--- src/rtl/spi_byte_rx.sv ---
// spi_byte_rx: SPI mode-0 slave receive deserializer; one byte per eight SCLK rising edges.
// Bit order macro: define SPI_BYTE_LSB_FIRST_EN for LSB-first, leave undefined for MSB-first.
module spi_byte_rx (
    input  logic       spi_sclk,
    input  logic       reset_n,
    input  logic       spi_cs_n,
    input  logic       spi_rx,
    output logic [7:0] rx,
    output logic       done
);

    logic [7:0] shift_q;
    logic [7:0] shift_d;
    logic [2:0] bit_cnt;
    logic       frame_rst_n;

    // Chip select high clears the byte framing asynchronously but must not touch the data.
    assign frame_rst_n = reset_n & ~spi_cs_n;

`ifdef SPI_BYTE_LSB_FIRST_EN
    assign shift_d = {spi_rx, shift_q[7:1]};
`else
    assign shift_d = {shift_q[6:0], spi_rx};
`endif

    // NOTE: sequential state uses non-blocking assignments so every flop samples pre-edge values.
    always_ff @(posedge spi_sclk or negedge reset_n) begin
        if (!reset_n) begin
            shift_q <= '0;
        end else if (!spi_cs_n) begin
            shift_q <= shift_d;
        end
    end

    always_ff @(posedge spi_sclk or negedge frame_rst_n) begin
        if (!frame_rst_n) begin
            bit_cnt <= '0;
            done    <= 1'b0;
        end else begin
            bit_cnt <= bit_cnt + 3'd1;
            done    <= (bit_cnt == 3'd7);
        end
    end

    assign rx = shift_q;

endmodule

--- config.mk ---
export PLATFORM = ihp-sg13g2
export DESIGN_NAME = spi_byte_rx
export DESIGN_NICKNAME = d
export VERILOG_FILES = /design/src/rtl/spi_byte_rx.sv
export SDC_FILE = /design/constraint.sdc
export NUM_CORES = 1
export LEC_CHECK = 0
export ABC_AREA = 1
export BUFFER_PORTS_ARGS = -buffer_cell sg13g2_buf_2
export CORE_AREA = 18 18 81 84
export CTS_BUF_LIST = sg13g2_buf_8
export DETAILED_ROUTE_END_ITERATION = 10
export DIE_AREA = 0 0 99 102
export GPL_TIMING_DRIVEN = 0
export SETUP_SLACK_MARGIN = 0.5
export SYNTH_ARGS = -nofsm -noshare
export SYNTH_HDL_FRONTEND = slang
export SYNTH_SLANG_ARGS = --single-unit
--- constraint.sdc ---
create_clock -name spi_sclk -period 0.8 [get_ports spi_sclk]
set_input_delay 0.24 -clock spi_sclk [delete_from_list [all_inputs] [get_ports spi_sclk]]
set_output_delay 0.24 -clock spi_sclk [all_outputs]
set_load 0.01 [all_outputs]
==> metrics.md, run 1 <==
| Metric | Value |
|---|---|
| Sequential power share | `54.6%` |
| CORE AREA | `4010 um^2` |
| Setup TNS | `0 ns` |
| Hold-fix buffers, CTS | `0` |
| Dominant cell type by area after synthesis | `dfrbpq_1` |
| Critical path class | `reg -> out` |
| Grt Metal2 use | `7.71%` |
| Static Leakage | `170 nW` |
| Antenna violations before repair | `0` |
| Netlist cell types | `10` |
| Critical path arrival | `0.40 ns` |
| Clk slew on worst S/H paths | `0.03 ns` |
| # DRC | `0` |
| FF+latch count, synth | `12` |
| Top Usage Layer GRT | `Metal2` |
| Max incr delay on CP | `0.20 ns` |
| Hpwl dp | `1.03 mm` |
| Average size of a mapped cell | `20.7 um^2` |
| Clock skew | `0.00207 ns` |
| Crit path required time | `0.56 ns` |
| Top_reg_cell synth | `dfrbpq_1` |
| Clock Tree Root | `buf_8` |
| Reg2Reg Depth | `4` |
| Final #Nets | `80` |
| FP Rows | `17` |
| Drt first pass iters | `4` |
| Worst reg2reg endpoint | `rx[6]` |
| Tot GR Track Use | `2.70%` |
| Sw power | `271 uW` |
| Top cells by area, synth | `dfrbpq_1, buf_16, nand2_1, o21ai_1, inv_1` |
| CP startpoint | `rx[7]` |
| Power, Total | `1.64 mW` |
| Setup-failing EPs final | `0` |
| Vias in the first global route | `409` |
| DR iter-0 viols | `25` |
| Tap cells | `0` |
| Worst slew margin | `95.0%` |
| Number of port buffers | `11` |
| Max Fclk | `1.57 GHz` |
| N_diodes | `0` |
| Peak VDD IR | `1.81 mV` |
| Total grt overflow | `0` |
| Initial Utilization | `22.7%` |
| Util after Layout | `41.3%` |
| Die Area | `10100 um^2` |
| Cell Area, Synth | `909 um^2` |
| Skew-Pair Late Insertion Delay | `0.13 ns` |
| Final critical path time including I/O delays and setup | `0.639 ns` |
| Switching part of the total | `16.6%` |
| H-Tree Depth | `1` |
| Post-synth top cells | `dfrbpq_1, nand2_1, inv_1` |
| CP max FO | `2` |
| RePlAce Congestion | `0.472` |
| Worst slew pin tran | `0.125 ns` |
| CTS tree | `built` |
| Seq/Total Area, Yosys | `64.7%` |
| Metal3 Usage GRT | `3.53%` |
| Die Wd | `99 um` |
| Metal4 usage | `0%` |
| Pins over their fanout limit | `0` |
| DRT antenna net count | `0` |
| Crit path max-delay family | `flip-flops` |
| CP Launch Type | `register` |
| Wire per inst | `23.9 um` |
| RSZ-0062 raised after global routing | `yes` |
| Logic pwr share | `19.2%` |
| Critical path's slowest cell | `dfrbpq_2` |
| FF-to-FF setup slack | `0.24 ns` |
| First-pass GRT wire length | `2.74 mm` |
| Clk pwr share | `26.1%` |
| IO Pins | `13` |
| Max Cap Violations | `0` |
| Vias/cell | `5.21` |
| Area Overhead vs Synth | `82.0%` |
| Endpoints failing hold | `0` |
| Worst-path cell chain | `buf_8` |
| Share of the synthesized area in the top cell type | `64.7%` |
| Largest net degree at the start of global routing | `9` |
| PD cells | `991 nW/um^2` |
| Fin crit share | `79.9%` |
| Status | `completed` |
| Die height | `102 um` |
| Slew Viols, Final | `0` |
| Worst path buffer plus inverter count | `1` |
| Yosys warns | `1` |
| Share of post-route cells with drive strength above 1 | `72.0%` |
| Hold Path Class | `reg -> reg` |
| Net count after synthesis | `48` |
| CP endpoint kind | `primary output` |
| Top-count cell post-synth | `dfrbpq_1` |
| Crit path to | `rx[7]` |
| Reg-to-Reg Start | `rx[5]` |
| Pint | `1.37 mW` |
| Crit. path cell count | `1` |
| Vias | `391` |
| Clock buffer depth | `2` |
| Clock sinks | `12` |
| Clock buffer count from CTS | `3` |
| Total Routed Length | `1.79 mm` |
| Cell count after synthesis | `44` |
routing by layer:
metal	routed length (um)	share of wire (%)
Metal3	699	39
Metal5	0	0
Metal4	24	1.3
Metal2	1070	60
per-stage QoR:
stage	instance area [um^2]	worst slack [ns]	std cells	hold WS, ns
2_1_floorplan	931	0.191	44	0.263
3_3_place_gp	1030	0.0783	55	0.271
3_5_place_dp	1050	-0.0930	57	0.289
4_1_cts	1450	0.158	72	0.270
5_1_grt	1650	0.139	75	0.278
6_report	1650	0.161	75	0.266
logic make-up (layout without fill, tap and decap cells):
group	count (synthesis)	in the layout	share of synthesized area (%)
AOI/OAI and AO/OA	8	8	7.98
xor gates and xnor gates	1	1	1.60
buffers and inverters	9	40	14.2
DFF	12	12	64.7
and+or+nand+nor	14	14	11.6
repair_timing:
action | in CTS | in global routing
gates cloned | 0 | 0
gates resized for setup | 34 | 20
endpoints found under the hold margin | 0 | 0
setup endpoints to repair | 32 | 33
setup buffers | 11 | 3
pin swaps | 2 | 3
area by class of cell:
| cell class | instances | area, um^2 |
|---|---|---|
| Timing Repair Buffer | 27 | 602 |
| Clock inverter | 1 | 5.44 |
| Inverter | 7 | 43.5 |
| Clock buffer | 3 | 70.8 |
| Fill cell | 232 | 2360 |
| Buffer | 2 | 90.7 |
| Sequential cell | 12 | 608 |
| Multi-Input combinational cell | 23 | 234 |
state kept, by name (all words and copies together) (netlist names):
register / count
done: 1
bit_cnt: 3
rx: 8
power by group through the flow:
stage	clock network (mW)	logic, mW	registers [mW]
2_1_floorplan	0	0.0550	0.900
3_3_place_gp	0	0.122	0.891
3_5_place_dp	0	0.125	0.893
4_1_cts	0.429	0.255	0.893
5_1_grt	0.462	0.333	0.900
6_report	0.428	0.315	0.896
placed cells by master (no fill, tap or decap):
| master | netlist | layout |
|---|---|---|
| a21oi_2 | 0 | 3 |
| buf_1 | 0 | 2 |
| buf_16 | 2 | 7 |
| buf_2 | 0 | 7 |
| buf_4 | 0 | 1 |
| buf_8 | 0 | 15 |
| dfrbpq_1 | 12 | 1 |
| dfrbpq_2 | 0 | 11 |
| inv_1 | 7 | 5 |
| inv_2 | 0 | 3 |
| nand2_1 | 8 | 6 |
| nand2_2 | 0 | 2 |
| nand3_1 | 1 | 1 |
| nor2_2 | 0 | 4 |
| nor2b_2 | 0 | 1 |
| o21ai_1 | 5 | 5 |
| xor2_1 | 1 | 1 |
worst min path at each step:
stage               depth (start not counted)  slack, ns       start         end
floorplan                                   2       0.26  bit_cnt[2]        done
global route                                1       0.28  bit_cnt[0]  bit_cnt[0]
finish                                      1       0.27  bit_cnt[0]  bit_cnt[0]
global placement                            2       0.27  bit_cnt[2]        done
CTS                                         1       0.27  bit_cnt[0]  bit_cnt[0]
detailed placement                          2       0.29       rx[7]       rx[7]
Note: power is estimated with default switching activity, not from simulation.
==> run 2, diff against run 1 <==
--- a/config.mk
+++ b/config.mk
@@ -5,7 +5,7 @@
 export SDC_FILE = /design/constraint.sdc
 export NUM_CORES = 1
 export LEC_CHECK = 0
-export ABC_AREA = 1
+export ABC_AREA = 0
 export BUFFER_PORTS_ARGS = -buffer_cell sg13g2_buf_2
 export CORE_AREA = 18 18 81 84
 export CTS_BUF_LIST = sg13g2_buf_8
==> run 2 against run 1 <==
Against the previous run:
- core utilization decreased by 3.1 points
- synthesized area decreased by 7.4%
- clock-buffer cell count unchanged
- routed wire length decreased by 18%
- critical path depth unchanged
- setup slack improved by 0.0034 ns
- largest power group unchanged
==> metrics.md, run 2 <==
| Metric | Value |
|---|---|
| Status | `completed` |
| Pint | `1.61 mW (+18%)` |
| Clock buffer count from CTS | `3 (unchanged)` |
| RePlAce Congestion | `0.473 (+0.17%)` |
| Static Leakage | `175 nW (+3.1%)` |
| Skew-Pair Late Insertion Delay | `0.12 ns (about the same)` |
| Max Fclk | `1.57 GHz (+0.53%)` |
| CTS tree | `built` |
| Setup-failing EPs final | `0 (unchanged)` |
| Largest net degree at the start of global routing | `9 (unchanged)` |
| H-Tree Depth | `1 (unchanged)` |
| Hpwl dp | `935 um (-9.5%)` |
| Final critical path time including I/O delays and setup | `0.635 ns (-0.00337 ns)` |
| Share of post-route cells with drive strength above 1 | `66.1% (-5.9 points)` |
| Clock Tree Root | `buf_8` |
| Total Routed Length | `1.47 mm (-18%)` |
| Share of the synthesized area in the top cell type | `69.8% (+5.2 points)` |
| CP Launch Type | `register` |
| FP Rows | `17 (unchanged)` |
| Sequential power share | `52.3% (-2.3 points)` |
| Most common cell after layout, fill and taps aside | `buf_8` |
| CP endpoint kind | `primary output` |
| Endpoints failing hold | `0 (unchanged)` |
| Vias in the first global route | `327 (-20%)` |
| Sw power | `313 uW (+15%)` |
| Die height | `102 um (unchanged)` |
| Net count after synthesis | `31 (-35%)` |
| Critical path's slowest cell | `dfrbpq_2` |
| Fin crit share | `79.4% (-0.42 points)` |
| Peak VDD IR | `7.49 mV (+310%)` |
| FF+latch count, synth | `12 (unchanged)` |
| Clk slew on worst S/H paths | `0.03 ns (about the same)` |
| PD cells | `1260 nW/um^2 (+27%)` |
| Clock sinks | `12 (unchanged)` |
| Clock buffer depth | `2 (unchanged)` |
| N_diodes | `0 (unchanged)` |
| Top-count cell post-synth | `dfrbpq_1` |
| Seq/Total Area, Yosys | `69.8% (+5.2 points)` |
| First-pass GRT wire length | `2.29 mm (-17%)` |
| Critical path class | `reg -> out` |
| Clk pwr share | `21.9% (-4.2 points)` |
| # DRC | `0 (unchanged)` |
| Average size of a mapped cell | `31.2 um^2 (+51%)` |
| Tap cells | `0 (unchanged)` |
| CP max FO | `2 (unchanged)` |
| Top_reg_cell synth | `dfrbpq_1` |
| Grt Metal2 use | `6.35% (-1.4 points)` |
| Most frequent cells in the layout | `buf_8, dfrbpq_2, mux2_1` |
| Die Area | `10100 um^2 (unchanged)` |
| Cell count after synthesis | `27 (-39%)` |
| Vias/cell | `4.73 (-9.3%)` |
| Die Wd | `99 um (unchanged)` |
| Switching part of the total | `16.2% (-0.32 points)` |
| Area Overhead vs Synth | `81.7%` |
| Vias | `279 (-29%)` |
| Dominant cell type by area after synthesis | `dfrbpq_1` |
| Cell count after placement | `40 (-30%)` |
| Worst slew margin | `95.1% (about the same)` |
| Worst path buffer plus inverter count | `1 (unchanged)` |
| Util after Layout | `38.1% (-3.1 points)` |
| DR iter-0 viols | `15 (-40%)` |
| Total grt overflow | `0 (unchanged)` |
| Netlist cell types | `9 (-1)` |
| Wire per inst | `24.9 um (+4.1%)` |
| Clock skew | `0.000544 ns (-0.00153 ns)` |
| Logic pwr share | `25.7% (+6.5 points)` |
| Slew Viols, Final | `0 (unchanged)` |
| Filler cell count | `241 (+3.9%)` |
| Worst slew pin tran | `0.124 ns (-0.00160 ns)` |
| Metal4 usage | `0% (unchanged)` |
| Initial Utilization | `21.0% (-1.7 points)` |
| Number of port buffers | `11 (unchanged)` |
| Post-synth top cells | `dfrbpq_1, mux2_1` |
| Yosys warns | `1 (unchanged)` |
| Top cells by area, synth | `dfrbpq_1, mux2_1, buf_16, xnor2_1, xor2_1` |
| Crit path required time | `0.56 ns (about the same)` |
| DRT antenna net count | `0 (unchanged)` |
| Largest register FFs | `8 (unchanged)` |
| Final #Nets | `64 (-20%)` |
| Worst-path cell chain | `buf_8` |
| Pins over their fanout limit | `0 (unchanged)` |
| Hold-fix buffers, CTS | `0 (unchanged)` |
| Non-Filler Instances | `59 (-21%)` |
| Max Cap Violations | `0 (unchanged)` |
| Drt first pass iters | `2 (-2)` |
| Cell Area, Synth | `842 um^2 (-7.4%)` |
| Crit path max-delay family | `flip-flops` |
| RSZ-0062 raised after global routing | `yes` |
| Antenna violations before repair | `0 (unchanged)` |
| Tot GR Track Use | `2.33% (-0.38 points)` |
| Hold Path Class | `reg -> reg` |
| Top Usage Layer GRT | `Metal2` |
| Max incr delay on CP | `0.19 ns (about the same)` |
| Critical path arrival | `0.40 ns (about the same)` |
| Metal3 Usage GRT | `3.27% (-0.26 points)` |
| IO Pins | `13 (unchanged)` |
| CORE AREA | `4010 um^2 (unchanged)` |
run 2: cell count changes in the layout (fill, tap and decap cells not counted), moves of 3 or more:
cell,previous run,this run
inv_1,5,2
nand2_1,6,0
a21oi_2,3,0
inv_2,3,0
mux2_1,0,8
buf_1,2,5
nor2_2,4,0
o21ai_1,5,0
run 2: layer usage:
metal / vias up / wire (um)
Metal5: - / 0
Metal4: 0 / 2
Metal3: 2 / 549
Metal2: 111 / 915
Metal1: 166 / -
run 2: metrics by stage:
step                      TNS (ns)  instance area [um^2]  setup WS, ns  hold WS, ns  power (mW)
final                            0                  1530         0.165        0.278        1.92
after global routing             0                  1530         0.149        0.298        1.99
after CTS                        0                  1420         0.165        0.279        1.88
after detailed placement    -0.622                   982        -0.118        0.261        1.20
after global placement           0                   967        0.0816        0.256        1.20
after floorplan                  0                   867         0.240        0.249        1.09
run 2: logic make-up after synthesis:
family                    Yosys count  share of synthesized area [%]
DFF                                12                           69.8
muxes                               8                           17.2
and+or+nand+nor                     3                           3.45
xor gates and xnor gates            2                           3.45
buffers and inverters               2                           6.03
run 2: layout make-up:
cell class / instances / area, um^2 / area share (%)
plain buffers: 1 / 45.4 / 2.97
clock buffers: 3 / 70.8 / 4.63
clock inverters: 1 / 5.44 / 0.356
inverters: 1 / 5.44 / 0.356
multi-input cells: 13 / 210 / 13.8
flip-flops and latches: 12 / 606 / 39.6
repair buffers: 28 / 586 / 38.3
run 2: what timing repair did:
| item | 4_1_cts | 5_1_grt |
|---|---|---|
| setup buffers | 11 | 4 |
| resized for setup | 24 | 11 |
| setup endpoints to repair | 33 | 33 |
| pin swaps | 1 | 0 |
run 2: worst reg2reg max path: stages, from the launching register on:
cell	delay, ns
dfrbpq_2	0.19
buf_1	0.08
buf_8	0.07
mux2_1	0.11
run 2: worst paths after layout:
check,from,endpoint,slack [ns],cells after the start
min in group asynchronous,reset_n,rx[7],0.39,3
setup reg to reg,rx[4],rx[4],0.22,3
hold reg to reg,bit_cnt[2],bit_cnt[2],0.28,1
max in group asynchronous,reset_n,bit_cnt[1],0.26,3
setup / recovery,rx[1],rx[1],0.16,1
hold / removal,bit_cnt[2],bit_cnt[2],0.28,1
run 2: power groups by stage:
stage               sequential, mW  combinational (mW)  clock (mW)
floorplan                     1.02              0.0749           0
global placement              1.01               0.192           0
detailed placement            1.01               0.196           0
CTS                           1.00               0.444       0.430
global route                  1.01               0.528       0.446
finish                        1.01               0.495       0.422
